==> src/rtl/hamming_tx_encoder.sv <==
// SEC-DED Hamming (12,8) transmit encoder with overall parity bit 13.
// Each accepted byte becomes a 13-bit codeword that is held in parallel and shifted out LSB (position 1) first.
module hamming_tx_encoder (
    input  logic        clk,
    input  logic        rst,
    input  logic [7:0]  data_in,
    input  logic        data_valid,
    input  logic [3:0]  err_pos,
    output logic        data_ready,
    output logic [13:1] code_out,
    output logic        serial_out,
    output logic        serial_valid,
    output logic        frame_start,
    output logic        busy,
    output logic [7:0]  frame_count
);

    // Handshake: a word transfers on any rising edge where data_valid and data_ready
    // are both high; data_ready is high in IDLE and in the position-13 cycle of a frame,
    // and the source must hold data_in/err_pos stable until that transfer happens.

    typedef enum logic [0:0] {
        IDLE  = 1'b0,
        SHIFT = 1'b1
    } state_t;

    state_t      state_q;
    state_t      state_d;
    logic [3:0]  bit_cnt;
    logic        accept;
    logic        last_bit;
    logic [13:1] code_clean;
    logic [13:1] err_mask;
    logic [13:1] code_next;

    assign last_bit = (bit_cnt == 4'd13);

    // Data bits occupy the non-power-of-two positions; parity bits fill 1, 2, 4 and 8.
    always_comb begin
        code_clean     = '0;
        code_clean[3]  = data_in[0];
        code_clean[5]  = data_in[1];
        code_clean[6]  = data_in[2];
        code_clean[7]  = data_in[3];
        code_clean[9]  = data_in[4];
        code_clean[10] = data_in[5];
        code_clean[11] = data_in[6];
        code_clean[12] = data_in[7];
        code_clean[1]  = code_clean[3] ^ code_clean[5] ^ code_clean[7] ^ code_clean[9] ^ code_clean[11];
        code_clean[2]  = code_clean[3] ^ code_clean[6] ^ code_clean[7] ^ code_clean[10] ^ code_clean[11];
        code_clean[4]  = code_clean[5] ^ code_clean[6] ^ code_clean[7] ^ code_clean[12];
        code_clean[8]  = code_clean[9] ^ code_clean[10] ^ code_clean[11] ^ code_clean[12];
        code_clean[13] = ^code_clean[12:1];
    end

    // Injection is applied after parity so the decoder sees a genuine single-bit error.
    always_comb begin
        err_mask = '0;
        if ((err_pos >= 4'd1) && (err_pos <= 4'd13)) begin
            err_mask[err_pos] = 1'b1;
        end
        code_next = code_clean ^ err_mask;
    end

    always_comb begin
        state_d    = state_q;
        data_ready = 1'b0;
        case (state_q)
            IDLE: begin
                data_ready = 1'b1;
                if (data_valid) begin
                    state_d = SHIFT;
                end
            end
            SHIFT: begin
                data_ready = last_bit;
                if (last_bit && !data_valid) begin
                    state_d = IDLE;
                end
            end
            default: begin
                state_d = IDLE;
            end
        endcase
        accept = data_valid & data_ready;
    end

    always_ff @(posedge clk or posedge rst) begin
        if (rst) begin
            state_q <= IDLE;
        end else begin
            state_q <= state_d;
        end
    end

    always_ff @(posedge clk or posedge rst) begin
        if (rst) begin
            code_out     <= '0;
            bit_cnt      <= '0;
            serial_out   <= 1'b0;
            serial_valid <= 1'b0;
            frame_start  <= 1'b0;
            frame_count  <= '0;
        end else begin
            frame_start <= accept;
            if (accept) begin
                code_out     <= code_next;
                bit_cnt      <= 4'd1;
                serial_out   <= code_next[1];
                serial_valid <= 1'b1;
                frame_count  <= frame_count + 8'd1;
            end else if ((state_q == SHIFT) && !last_bit) begin
                bit_cnt    <= 4'(bit_cnt + 4'd1);
                serial_out <= code_out[4'(bit_cnt + 4'd1)];
            end else if (state_q == SHIFT) begin
                bit_cnt      <= '0;
                serial_out   <= 1'b0;
                serial_valid <= 1'b0;
            end
        end
    end

    assign busy = serial_valid;

endmodule

==> config.mk <==
export PLATFORM = ihp-sg13g2
export DESIGN_NAME = hamming_tx_encoder
export DESIGN_NICKNAME = d
export VERILOG_FILES = /design/src/rtl/hamming_tx_encoder.sv
export SDC_FILE = /design/constraint.sdc
export NUM_CORES = 1
export LEC_CHECK = 0
export ABC_AREA = 1
export BUFFER_PORTS_ARGS = -buffer_cell sg13g2_buf_2
export CORE_MARGIN = 35
export CORE_UTILIZATION = 55
export CTS_BUF_LIST = sg13g2_buf_8
export DETAILED_ROUTE_END_ITERATION = 12
export GPL_ROUTABILITY_DRIVEN = 1
export PLACE_DENSITY = 0.82
export SLEW_MARGIN = 20
export SYNTH_ARGS = -nofsm -noshare
export SYNTH_HDL_FRONTEND = slang
export SYNTH_SLANG_ARGS = --single-unit
==> constraint.sdc <==
create_clock -name clk -period 1.7 [get_ports clk]
set_input_delay 0.085 -clock clk [delete_from_list [all_inputs] [get_ports clk]]
set_output_delay 0.085 -clock clk [all_outputs]
set_load 0.02 [all_outputs]
==> ihp-sg13g2_excerpts/config.mk <==
# Excerpt of ihp-sg13g2/config.mk
# A value set with ?= is a default, which the design's own settings replace.
export DONT_USE_CELLS += \
sg13g2_lgcp_1 \
sg13g2_sighold \
sg13g2_slgcp_1 \
sg13g2_dfrbp_2
export IO_PLACER_V ?= Metal2
export IO_PLACER_H ?= Metal3
export CORE_MARGIN ?= 17.5
export PLACE_DENSITY ?= 0.65
export MIN_ROUTING_LAYER    ?= Metal2
export MAX_ROUTING_LAYER    ?= Metal5
==> ihp-sg13g2_excerpts/tech.lef <==
# Excerpt of ihp-sg13g2/lef/sg13g2_tech.lef
LAYER Metal2
  TYPE ROUTING ;
  DIRECTION VERTICAL ;
  PITCH 0.48 ;
  WIDTH 0.20 ;
END Metal2
LAYER Metal3
  TYPE ROUTING ;
  DIRECTION HORIZONTAL ;
  PITCH 0.42 ;
  WIDTH 0.20 ;
END Metal3
LAYER Metal4
  TYPE ROUTING ;
  DIRECTION VERTICAL ;
  PITCH 0.48 ;
  WIDTH 0.20 ;
END Metal4
LAYER Metal5
  TYPE ROUTING ;
  DIRECTION HORIZONTAL ;
  PITCH 0.42 ;
  WIDTH 0.20 ;
END Metal5
# Excerpt of ihp-sg13g2/lef/sg13g2_stdcell.lef
SITE CoreSite
  CLASS CORE ;
  SIZE 0.48 BY 3.78 ;
END CoreSite
==> ihp-sg13g2_excerpts/setRC.tcl <==
# Excerpt of ihp-sg13g2/setRC.tcl
# Resistance in kohm and capacitance in pF, per um of wire. Final timing uses extracted values instead.
set_layer_rc -layer Metal2 -resistance 2.53519E-03 -capacitance 1.69121E-04
set_layer_rc -layer Metal3 -resistance 1.54329E-03 -capacitance 1.82832E-04
set_layer_rc -layer Metal4 -resistance 6.31424E-04 -capacitance 1.66454E-04
set_layer_rc -layer Metal5 -resistance 6.84051E-04 -capacitance 8.57431E-05
set_wire_rc -signal -resistance 2.07259E-03 -capacitance 1.73072E-04
set_wire_rc -clock -resistance 2.48603E-03 -capacitance 1.44812E-04
==> ihp-sg13g2_excerpts/cells.lib <==
/* Parts of the Liberty data used for synthesis and timing (excerpt, values as in the source). It
   holds, for a selection of cell families, the type with the most instances after synthesis of run
   1. Some cells of the worst setup path after synthesis of run 1 are included. Some of that path's
   arcs have their delay table, with only the index points near the path's slews and loads. Of an
   arc's conditions, only those that set its delay on the path are kept. The other tables are
   samples, cut to their first index points. Everything else is left out. */
/* ihp-sg13g2/lib/sg13g2_stdcell_typ_1p20V_25C.lib */
library (sg13g2_stdcell_typ_1p20V_25C) {
  delay_model : table_lookup;
  capacitive_load_unit (1,pf);
  leakage_power_unit : "1pW";
  time_unit : "1ns";
  voltage_unit : "1V";
  nom_temperature : 25;
  nom_voltage : 1.2;
  operating_conditions (sg13g2_stdcell_typ_1p20V_25C) {
    process : 1;
    temperature : 25;
    voltage : 1.2;
  }
  lu_table_template (TIMING_DELAY_7x7ds1) {
    variable_1 : input_net_transition;
    variable_2 : total_output_net_capacitance;
  }
  power_lut_template (passive_POWER_7x1ds1) {
    variable_1 : input_transition_time;
  }
  cell (sg13g2_dfrbpq_1) {
    area : 48.9888;
    cell_leakage_power : 510.516;
    pin (Q) {
      direction : "output";
      function : "IQ";
      timing () {
        related_pin : "CLK";
        timing_sense : non_unate;
        timing_type : rising_edge;
        cell_rise (TIMING_DELAY_7x7ds1) {
          index_1 ("0.0186, 0.0966, 0.174");
          index_2 ("0.0234, 0.039");
          values ( \
            "0.221556, 0.264872", \
            "0.259702, 0.303134", \
            "0.28525, 0.328671" \
          );
        }
      }
    }
    pin (CLK) {
      direction : "input";
      capacitance : 0.00276968;
      internal_power () {
        rise_power (passive_POWER_7x1ds1) {
          index_1 ("0.0186, 0.0966");
          values ( \
            "0.0110468, 0.0106605" \
          );
        }
      }
    }
    pin (D) {
      direction : "input";
      capacitance : 0.00141962;
    }
    pin (RESET_B) {
      direction : "input";
      capacitance : 0.00508666;
    }
    ff (IQ,IQN) {
      clear : "RESET_B'";
      clocked_on : "CLK";
      next_state : "D";
    }
  }
  cell (sg13g2_inv_1) {
    area : 5.4432;
    pin (Y) {
      direction : "output";
      function : "!(A)";
      timing () {
        related_pin : "A";
        timing_sense : negative_unate;
        timing_type : combinational;
        cell_fall (TIMING_DELAY_7x7ds1) {
          index_1 ("0.0186, 0.0966, 0.174, 0.3294");
          index_2 ("0.001, 0.0234");
          values ( \
            "0.0198838, 0.0721482", \
            "0.0396842, 0.11785", \
            "0.0504068, 0.151895", \
            "0.0639681, 0.20284" \
          );
        }
      }
    }
    pin (A) {
      direction : "input";
      capacitance : 0.00286745;
    }
  }
  cell (sg13g2_nand2_1) {
    area : 7.2576;
    cell_leakage_power : 81.2456;
    pin (Y) {
      direction : "output";
      function : "!(A*B)";
    }
    pin (A) {
      direction : "input";
      capacitance : 0.00288593;
    }
    pin (B) {
      direction : "input";
      capacitance : 0.00297812;
    }
  }
  cell (sg13g2_nand3_1) {
    area : 9.072;
    pin (Y) {
      direction : "output";
      function : "!(A*B*C)";
      timing () {
        related_pin : "C";
        timing_sense : negative_unate;
        timing_type : combinational;
        cell_fall (TIMING_DELAY_7x7ds1) {
          index_1 ("0.0966, 0.174");
          index_2 ("0.001, 0.0234");
          values ( \
            "0.0828929, 0.223763", \
            "0.099889, 0.250183" \
          );
        }
      }
    }
    pin (A) {
      direction : "input";
      capacitance : 0.00287977;
    }
    pin (B) {
      direction : "input";
      capacitance : 0.00300949;
    }
    pin (C) {
      direction : "input";
      capacitance : 0.00297917;
    }
  }
  cell (sg13g2_nor2b_2) {
    area : 12.7008;
    pin (Y) {
      direction : "output";
      function : "!(A+!B_N)";
      timing () {
        related_pin : "A";
        timing_sense : negative_unate;
        timing_type : combinational;
        cell_rise (TIMING_DELAY_7x7ds1) {
          index_1 ("0.0966, 0.174, 0.3294");
          index_2 ("0.001, 0.0468");
          values ( \
            "0.0513053, 0.202243", \
            "0.0617032, 0.235822", \
            "0.0761514, 0.293664" \
          );
        }
      }
    }
    pin (A) {
      direction : "input";
      capacitance : 0.00567165;
    }
    pin (B_N) {
      direction : "input";
      capacitance : 0.00268047;
    }
  }
  cell (sg13g2_nor4_1) {
    area : 10.8864;
    pin (Y) {
      direction : "output";
      function : "!(A+B+C+D)";
      timing () {
        related_pin : "A";
        timing_sense : negative_unate;
        timing_type : combinational;
        cell_rise (TIMING_DELAY_7x7ds1) {
          index_1 ("0.0186, 0.0966");
          index_2 ("0.001, 0.0234");
          values ( \
            "0.11587, 0.382602", \
            "0.141161, 0.408673" \
          );
        }
      }
    }
    pin (A) {
      direction : "input";
      capacitance : 0.00298675;
    }
    pin (B) {
      direction : "input";
      capacitance : 0.003003;
    }
    pin (C) {
      direction : "input";
      capacitance : 0.00297233;
    }
    pin (D) {
      direction : "input";
      capacitance : 0.00283259;
    }
  }
  cell (sg13g2_xnor2_1) {
    area : 14.5152;
    cell_leakage_power : 194.767;
    pin (Y) {
      direction : "output";
      function : "!(A^B)";
      timing () {
        related_pin : "B";
        timing_sense : positive_unate;
        timing_type : combinational;
        when : "A";
        cell_fall (TIMING_DELAY_7x7ds1) {
          index_1 ("0.0186, 0.0966, 0.174");
          index_2 ("0.001, 0.0234");
          values ( \
            "0.0719399, 0.16319", \
            "0.103958, 0.197621", \
            "0.124748, 0.219568" \
          );
        }
      }
    }
    pin (A) {
      direction : "input";
      capacitance : 0.00562179;
    }
    pin (B) {
      direction : "input";
      capacitance : 0.00508831;
    }
  }
}
; ---- Use of the excerpt's cells after synthesis of run 1
[synth_cells_by_type]
columns = cell_type, n, area_um2
row1 = nand2_1, 33, 239.5
row2 = dfrbpq_1, 29, 1420.7
row3 = xnor2_1, 25, 362.9
row4 = inv_1, 25, 136.1
row5 = nand3_1, 20, 181.4
row6 = nor4_1, 2, 21.8
row7 = nor2b_2, 1, 12.7
row8 = other types (18), 70, 660.4
row9 = all cells, 205, 3035.4

; ---- Slew, load and delay along the worst setup path after synthesis of run 1
; OpenSTA, ideal clock, no wires.
[synth_path_start]
path_kind = register to register
launch_clk_at_ns = 0.0000
[synth_arcs]
columns = cell_type, arc, edge_in_out, in_slew_ns, fanout, load_pF, cell_delay_ns, out_arrival_ns
row1 = dfrbpq_1, CLK->Q, rise->rise, 0.0000, 3, 0.0260, 0.2197, 0.2197
row2 = inv_1, A->Y, rise->fall, 0.1136, 3, 0.0144, 0.0920, 0.3117
row3 = nor4_1, A->Y, fall->rise, 0.0670, 2, 0.0062, 0.1935, 0.5052
row4 = nand3_1, C->Y, rise->fall, 0.1666, 2, 0.0106, 0.1622, 0.6674
row5 = nor2b_2, A->Y, fall->rise, 0.1193, 2, 0.0081, 0.0790, 0.7464
row6 = nand2_1, A->Y, rise->fall, 0.0683, 1, 0.0051, 0.0639, 0.8103
row7 = xnor2_1, B->Y, fall->fall, 0.0528, 1, 0.0014, 0.0878, 0.8980
[synth_capture]
arrival_ns = 0.8980
t_required_ns = 1.5757
setup_slack_ns = 0.6777

==> results.toml, run 1 <==
[floorplan]
dieHeight_um = 144.3
taps = 0
die_w_um = 144.3
rows = 18
start_util = 0.6035
core-area_sq_um = 5030
num_io_pins = 41
die_area_sq_um = 20820

[finish]
nets = 277
antenna_cells = 0
area_growth_pct = 20.50
drive_gt1_frac = 0.2091
fill_cells = 239
final_util = 0.7273

[clock_network]
clock_latency_ns = 0.16
cts_tree = "done"
postCtsSetupBuffers = 0
cts.sinks = 29
cts-root-buf = "buf_8"
hold_buffers = 0
cts_buffer_depth = 2
htreeDepth = 3
cts_buffers = 9
clkSlewWorstSetupHoldPaths_ns = 0.03
ctsResizeCount = 0

[global_route]
grt-ovfl-total = 0
grtUsageTotal = 0.04128
antenna_found_initial = 0
grt_pass1_wl_um = 9720
grt_max_degree = 9
first_global_vias = 1496

[timing]
finalWorstSetupSlack_ns = 0.3766
finalSetupViolCount = 0
fmax_ghz = 0.7556
min_period_over_period = 0.7785
hold_violations = 0
fin_skew_ns = 0.002777
drv_fanout = 0
slew_headroom = 0.9080
period_minus_slack_ns = 1.323
setup_tns_ns = 0
tightest_slew_ns = 0.2308
rsz0062_at_grt = "no"
slew_viol_final = 0

[power_and_ir_drop]
p_sw_mw = 0.8993
seq_power_share = 0.487
power.leakage_nw = 106.5
ir_drop_v = 0.002422
combPwrFrac = 0.317
intPower_mw = 2.075
powerDensity_nw_per_um2 = 813.2
p_sw_frac = 0.3023
p_clk_frac = 0.196

[worst_setup_path]
cp_common_cell = "buf_1"
cp.required_ns = 1.74
cp_slowest_cell = "dfrbpq_1"
critPathLaunchType = "register"
worstPathArrival_ns = 1.36
worstPathCellList = "nand2_2 -> nor3_2 -> nor2_1 -> nor2_2 -> buf_1 -> buf_1 -> buf_1 -> nand2_1 -> o21ai_1"
path_class = "reg -> reg"
critPathMaxFanout = 7
worstSetupEndpointType = "register"
max_stage_delay_ns = 0.25

[route]
drt-pass1-iter-count = 3
drt_iter0_drc = 44
routed_via_density = 5.525
wl_per_cell_um = 23.83
routed_wl_um = 6268
final_antenna_net_count = 0
vias = 1453
drcViolationCount = 0

[worst_hold_path]
hold_path.class = "in -> reg"

[synthesis]
yosysSeqAreaShare = 0.4680
synth.distinct_cells = 25
mappedNetlistNets = 220
synthesis.area_sq_um = 3035
ys_seq_elements = 29
ys_warn_count = 1
avgSynthCellArea_sq_um = 14.81
syn_inst = 205

[placed_design]
io_buffer_count = 40
post-place-ws_ns = 0.4087
place_congestion = 0.5189
dp_hpwl_um = 5284

[job]
cap_violations = 0

[status]
status = "finished, final reports clean"
layout by cell type, fill, tap and decap left out, types with 2 or more instances in the layout:
cell type / count
nor3_2: 2
xor2_1: 5
nand2b_1: 4
buf_8: 9
nor3_1: 3
nand2_1: 33
xnor2_1: 25
buf_2: 40
nor2_1: 20
nand3_1: 20
inv_1: 28
a22oi_1: 2
a21oi_1: 14
o21ai_1: 7
buf_1: 11
nand4_1: 2
nor4_1: 2
dfrbpq_1: 29
worst max-delay path: cells and delay by family (launching register included):
kind                   cells  cell delay, ns
AO/OA/AOI/OAI              1            0.04
buffers and inverters      3            0.43
flip-flops                 1            0.25
AND/OR/NAND/NOR            5            0.48
Yosys cell counts (all sizes together):
cell | number | share of area
a21o | 1 | 0.0042
a21oi | 14 | 0.042
a22oi | 2 | 0.0071
buf | 5 | 0.016
dfrbpq | 29 | 0.47
inv | 26 | 0.047
nand2 | 34 | 0.082
nand2b | 4 | 0.012
nand3 | 20 | 0.060
nand3b | 1 | 0.0042
nand4 | 2 | 0.0072
nor2 | 21 | 0.051
nor2b | 2 | 0.0072
nor3 | 5 | 0.020
nor4 | 2 | 0.0072
o21ai | 7 | 0.021
xnor2 | 25 | 0.12
xor2 | 5 | 0.024
power by group through the flow:
stage / logic, mW / clock network [mW] / registers [mW]
after CTS: 0.961 / 0.589 / 1.45
after global routing: 1.06 / 0.614 / 1.47
final: 0.942 / 0.584 / 1.45
after global placement: 0.932 / 0 / 1.45
after floorplan: 0.484 / 0 / 1.55
after detailed placement: 0.952 / 0 / 1.45
registers in the layout, summed over array words and instances (netlist names):
| register | flops |
|---|---|
| code_out | 13 |
| frame_count | 8 |
| bit_cnt | 4 |
| busy | 1 |
| frame_start | 1 |
| serial_out | 1 |
| state_q | 1 |
area by class of cell:
type / instances / area (sq um) / area share
Sequential cell: 29 / 1421 / 0.3884
Clock inverter: 3 / 16.33 / 0.004464
Inverter: 26 / 143.3 / 0.03919
Timing Repair Buffer: 51 / 442.7 / 0.1210
Clock buffer: 9 / 212.3 / 0.05804
Multi-Input combinational cell: 145 / 1422 / 0.3889
stage by stage:
step | area (sq um) | total power, mW | hold WS (ns) | cells
2_1_floorplan | 3035 | 2.036 | 0.2049 | 205
3_3_place_gp | 3429 | 2.382 | 0.2679 | 251
3_5_place_dp | 3429 | 2.406 | 0.2718 | 251
4_1_cts | 3658 | 2.999 | 0.1301 | 263
5_1_grt | 3658 | 3.144 | 0.1424 | 263
6_report | 3658 | 2.975 | 0.1354 | 263
layer usage:
metal	track usage	wire, um
Metal4	0.0002072	60
Metal3	0.07204	2913
Metal5	0	0
Metal2	0.09511	3295
cell families (layout without fill, tap and decap cells):
logic type             count (synthesis)  in the layout  share of synthesized area
AND/OR/NAND/NOR                       91             91                     0.2511
AO/OA/AOI/OAI                         24             24                    0.07410
flip-flops                            29             29                     0.4680
buffers and inverters                 31             89                    0.06336
XOR/XNOR                              30             30                     0.1435
path summary, 6_finish.rpt:
kind                                                  from                    endpoint  slack, ns  depth (start not counted)
worst max register to register      bit_cnt[0]$_DFFE_PP0P_     code_out[6]$_DFFE_PP0P_       0.38                          9
worst max-delay path                bit_cnt[0]$_DFFE_PP0P_     code_out[6]$_DFFE_PP0P_       0.38                          9
worst min register to register  frame_count[7]$_DFFE_PP0P_  frame_count[7]$_DFFE_PP0P_       0.28                          1
max in group asynchronous                              rst    code_out[12]$_DFFE_PP0P_       1.04                          4
min in group asynchronous                              rst      bit_cnt[1]$_DFFE_PP0P_       0.29                          3
worst min-delay path                            data_valid           state_q$_DFF_PP0_       0.14                          3
(Power assumes the default switching activity.)
==> run 2: changes to the inputs <==
CORE_UTILIZATION = 51   (was 55)
PLACE_DENSITY = 0.8   (was 0.82)
clock period = 1.2 ns   (was 1.7 ns; I/O delays follow)
==> results.toml, run 2 (synthesis gave the netlist of run 1 again) <==
[global_route]
grt_pass1_wl_um = 9900
grtUsageTotal = 0.04086
first_global_vias = 1546
grt-ovfl-total = 0
grt_max_degree = 9
antenna_found_initial = 0

[clock_network]
clkSlewWorstSetupHoldPaths_ns = 0.02
htreeDepth = 3
cts_tree = "done"
cts.sinks = 29
cts-root-buf = "buf_8"
clock_latency_ns = 0.16
cts_buffer_depth = 2
cts_buffers = 9
hold_buffers = 0

[power_and_ir_drop]
seq_power_share = 0.491
intPower_mw = 2.945
powerDensity_nw_per_um2 = 1150
power.leakage_nw = 137.2
p_clk_frac = 0.196
p_sw_mw = 1.266
combPwrFrac = 0.313
ir_drop_v = 0.009599
power_mw = 4.211
p_sw_frac = 0.3006

[timing]
slew_headroom = 0.9006
fmax_ghz = 0.8793
finalSetupViolCount = 0
slew_viol_final = 0
hold_slack_ns = 0.1119
tightest_slew_ns = 0.2492
hold_violations = 0
fin_skew_ns = 0.001867
period_minus_slack_ns = 1.137
min_period_over_period = 0.9477
drv_fanout = 0

[floorplan]
die_w_um = 147.2
die_area_sq_um = 21650
start_util = 0.5503
core-area_sq_um = 5516
rows = 19
taps = 0
dieHeight_um = 147.2
num_io_pins = 41

[finish]
largest_reg_flops = 13
nets = 277
drive_gt1_frac = 0.2205
reg_top3 = "code_out (13), frame_count (8), bit_cnt (4)"
antenna_cells = 0
regMostFlops = "code_out"
area_growth_pct = 20.68
layout.cells.non_filler = 263
final_util = 0.6641
final_common_cell = "buf_2"
final_cell_mix = "42 x buf_2, 33 x nand2_1, 28 x inv_1, 28 x dfrbpq_1, 25 x xnor2_1"

[worst_setup_path]
cp.required_ns = 1.25
critPathLaunchType = "register"
path_class = "reg -> reg"
cp_slowest_cell = "dfrbpq_1"
worstSetupEndpointType = "register"
ff2ff_setup_slack_ns = 0.06
critPathMaxFanout = 4
cp_top_family = "simple AND/OR/NAND/NOR gates"
crit_buf_inv = 1
max_stage_delay_ns = 0.20
worstPathArrival_ns = 1.18
worstPathCellList = "inv_2 -> nand2_2 -> nor3_2 -> nor2_1 -> nor2_2 -> nand3_1 -> nor2b_2 -> nand2_1 -> xnor2_1"

[placed_design]
dp_hpwl_um = 5453
dp_cells = 250
io_buffer_count = 40
place_congestion = 0.4984

[route]
drt-pass1-iter-count = 4
routed_via_density = 5.749
wl_per_cell_um = 24.83
final_antenna_net_count = 0
routed_wl_um = 6530
drt_iter0_drc = 84
drcViolationCount = 0
vias = 1512

[worst_hold_path]
hold_path.class = "in -> reg"

[job]
cap_violations = 0

[status]
status = "finished, final reports clean"
## run 2: changes by cell type in the layout (fill, tap and decap cells not counted)
cell      change
buf_2         +2
dfrbpq_1      -1
buf_1         -2
dfrbpq_2      +1
## run 2: path summary, 6_finish.rpt
kind	from	end	cells past startpoint
worst max register to register	bit_cnt[1]$_DFFE_PP0P_	frame_count[7]$_DFFE_PP0P_	9
worst min-delay path	data_valid	state_q$_DFF_PP0_	3
worst min register to register	frame_count[7]$_DFFE_PP0P_	frame_count[7]$_DFFE_PP0P_	1
worst max-delay path	bit_cnt[1]$_DFFE_PP0P_	frame_count[7]$_DFFE_PP0P_	9
max in group asynchronous	rst	bit_cnt[3]$_DFFE_PP0P_	3
min in group asynchronous	rst	frame_count[7]$_DFFE_PP0P_	2
## run 2: timing repair
| action | 4_1_cts | 5_1_grt |
|---|---|---|
| resized for setup | 0 | 2 |
| setup buffers | 0 | 1 |
| setup endpoints to repair | 0 | 7 |
## run 2: layout make-up
cell class                 instances  area (sq um)
clock buffer                       9         212.3
clock inverter                     3         16.33
fill                             280          1853
inverter                          26         143.3
multi-input combinational        145          1422
sequential                        29          1422
timing repair buffer              51         446.3
## run 2: power groups by stage
stage / logic (mW) / registers (mW) / clock network [mW]
6_report: 1.32 / 2.07 / 0.826
5_1_grt: 1.47 / 2.11 / 0.879
4_1_cts: 1.35 / 2.07 / 0.837
3_5_place_dp: 1.34 / 2.08 / 0
3_3_place_gp: 1.32 / 2.07 / 0
2_1_floorplan: 0.686 / 2.20 / 0
## run 2: through the flow
stage	setup TNS, ns	cell area, sq um	setup WS (ns)
CTS	0	3652	0.07121
global route	-0.006136	3663	-0.006136
global placement	0	3424	0.1384
finish	0	3663	0.06277
detailed placement	0	3424	0.09419
floorplan	0	3035	0.1777
## run 2: worst reg2reg max path, stage by stage (launching register included)
cell and delay [ns]:
dfrbpq_1 0.20, inv_2 0.05, nand2_2 0.07, nor3_2 0.07
nor2_1 0.09, nor2_2 0.10, nand3_1 0.17, nor2b_2 0.09
nand2_1 0.08, xnor2_1 0.09
## run 2: layer usage
metal | wire (um) | track usage
Metal2 | 3497 | 0.1003
Metal3 | 2830 | 0.06623
Metal4 | 194 | 0.0004069
Metal5 | 7 | 0
==> run 3: changes to the inputs <==
REMOVE_ABC_BUFFERS = 1   (was default)
==> results.toml, run 3 (synthesis gave the netlist of run 1 again) <==
[placed_design]
post-place-ws_ns = 0.04744
dp_cells = 251
dp_hpwl_um = 5324
place_congestion = 0.5121
io_buffer_count = 40

[power_and_ir_drop]
seq_power_share = 0.479
intPower_mw = 2.988
p_sw_frac = 0.3037
combPwrFrac = 0.325
p_sw_mw = 1.303
p_clk_frac = 0.196
powerDensity_nw_per_um2 = 1149
ir_drop_v = 0.02358
power.leakage_nw = 134.1

[worst_hold_path]
hold_path.class = "in -> reg"
min_from = "data_valid"
hold_depth = 3
min_to = "state_q$_DFF_PP0_"

[route]
drcViolationCount = 0
routed_wl_um = 6592
wl_per_cell_um = 24.41
vias = 1510
routed_via_density = 5.593
drt_iter0_drc = 77
drt-pass1-iter-count = 4
final_antenna_net_count = 0

[floorplan]
dieHeight_um = 147.2
start_util = 0.5503
taps = 0
num_io_pins = 41
die_w_um = 147.2
die_area_sq_um = 21650
rows = 19
core-area_sq_um = 5516

[timing]
finalWorstSetupSlack_ns = 0.05170
period_minus_slack_ns = 1.148
fin_skew_ns = 0.005194
drv_fanout = 0
fmax_ghz = 0.8709
slew_viol_final = 0
min_period_over_period = 0.9569
hold_violations = 0
finalSetupViolCount = 0
setup_tns_ns = 0
tightest_slew_ns = 0.2836
hold_slack_ns = 0.1184
slew_headroom = 0.8869

[clock_network]
cts.sinks = 29
cts_buffer_depth = 2
cts-root-buf = "buf_8"
hold_buffers = 0
clkSlewWorstSetupHoldPaths_ns = 0.03
cts_buffers = 9
cts_tree = "done"
clock_latency_ns = 0.17
htreeDepth = 3

[global_route]
first_global_vias = 1477
grtUsageTotal = 0.04063
grt-ovfl-total = 0
grt_pass1_wl_um = 9619
grt_max_degree = 9
antenna_found_initial = 0

[finish]
area_growth_pct = 23.01
largest_reg_flops = 13
regMostFlops = "code_out"
drive_gt1_frac = 0.2370
final_common_cell = "buf_2"
reg_top3 = "code_out (13), frame_count (8), bit_cnt (4)"
nets = 284
final_cell_mix = "44 x buf_2, 31 x nand2_1, 28 x dfrbpq_1, 27 x inv_1, 25 x xnor2_1"
layout.cells.non_filler = 270
antenna_cells = 0

[job]
cap_violations = 0

[worst_setup_path]
reg2reg_depth = 9
cp.required_ns = 1.25
ff2ff_setup_slack_ns = 0.05
critPathLaunchType = "register"
worstSetupEndpointType = "register"
r2r_end = "frame_count[7]$_DFFE_PP0P_"
path_class = "reg -> reg"
critPathMaxFanout = 6
worstPathArrival_ns = 1.20
reg2reg_from = "bit_cnt[1]$_DFFE_PP0P_"

[status]
status = "finished, final reports clean"
==> run 3: metal layers <==
metal	part of all wire	wire length, um	vias to the layer above	global-route usage
Metal1	-	-	808	-
Metal4	0.027	177	0	0
Metal2	0.55	3632	665	0.1027
Metal5	0	0	-	0
Metal3	0.42	2782	37	0.06380
==> run 3: critical path: stages, from the launching register on <==
cell and delay (ns):
dfrbpq_2 0.20, inv_4 0.04, nand2_2 0.05, nor3_2 0.11
nor2_2 0.07, nor2_2 0.13, nand3_1 0.17, nor2b_2 0.11
nand2_2 0.06, xnor2_1 0.09
==> run 3: worst max-delay path by stage <==
stage                                 end  depth (start not counted)                   start  slack (ns)
6_report       frame_count[7]$_DFFE_PP0P_                          9  bit_cnt[1]$_DFFE_PP0P_        0.05
5_1_grt        frame_count[7]$_DFFE_PP0P_                          9  bit_cnt[1]$_DFFE_PP0P_       -0.04
4_1_cts           code_out[3]$_DFFE_PP0P_                          9  bit_cnt[1]$_DFFE_PP0P_        0.03
3_5_place_dp     code_out[13]$_DFFE_PP0P_                          9  bit_cnt[1]$_DFFE_PP0P_        0.05
3_3_place_gp     code_out[13]$_DFFE_PP0P_                          9  bit_cnt[1]$_DFFE_PP0P_         0.1
2_1_floorplan  frame_count[7]$_DFFE_PP0P_                          8  bit_cnt[0]$_DFFE_PP0P_       -0.12
==> run 3: timing repair <==
| action | 4_1_cts | 5_1_grt |
|---|---|---|
| setup buffers | 0 | 7 |
| endpoints found under the setup margin | 0 | 15 |
| resized for setup | 0 | 9 |
==> run 3: power groups by stage <==
stage / Sequential, mW / Combinational (mW) / Clock (mW)
floorplan: 2.21 / 0.655 / 0
global placement: 2.06 / 1.34 / 0
detailed placement: 2.07 / 1.35 / 0
CTS: 2.05 / 1.37 / 0.851
global route: 2.09 / 1.55 / 0.889
finish: 2.05 / 1.40 / 0.843
==> run 3: stage by stage <==
stage | instance area, sq um | power (mW) | utilization
finish | 3734 | 4.291 | 0.6770
global route | 3734 | 4.528 | 0.6770
CTS | 3660 | 4.276 | 0.6635
detailed placement | 3431 | 3.415 | 0.6220
global placement | 3431 | 3.395 | 0.6220
floorplan | 2987 | 2.863 | -
==> run 3: area by class of cell <==
cell class | count | area (sq um)
fillers | 271 | 1782
repair buffers | 58 | 500.8
clock buffers | 9 | 212.3
clock inverters | 3 | 16.33
flip-flops and latches | 29 | 1422
inverters | 26 | 148.8
multi-input cells | 145 | 1433
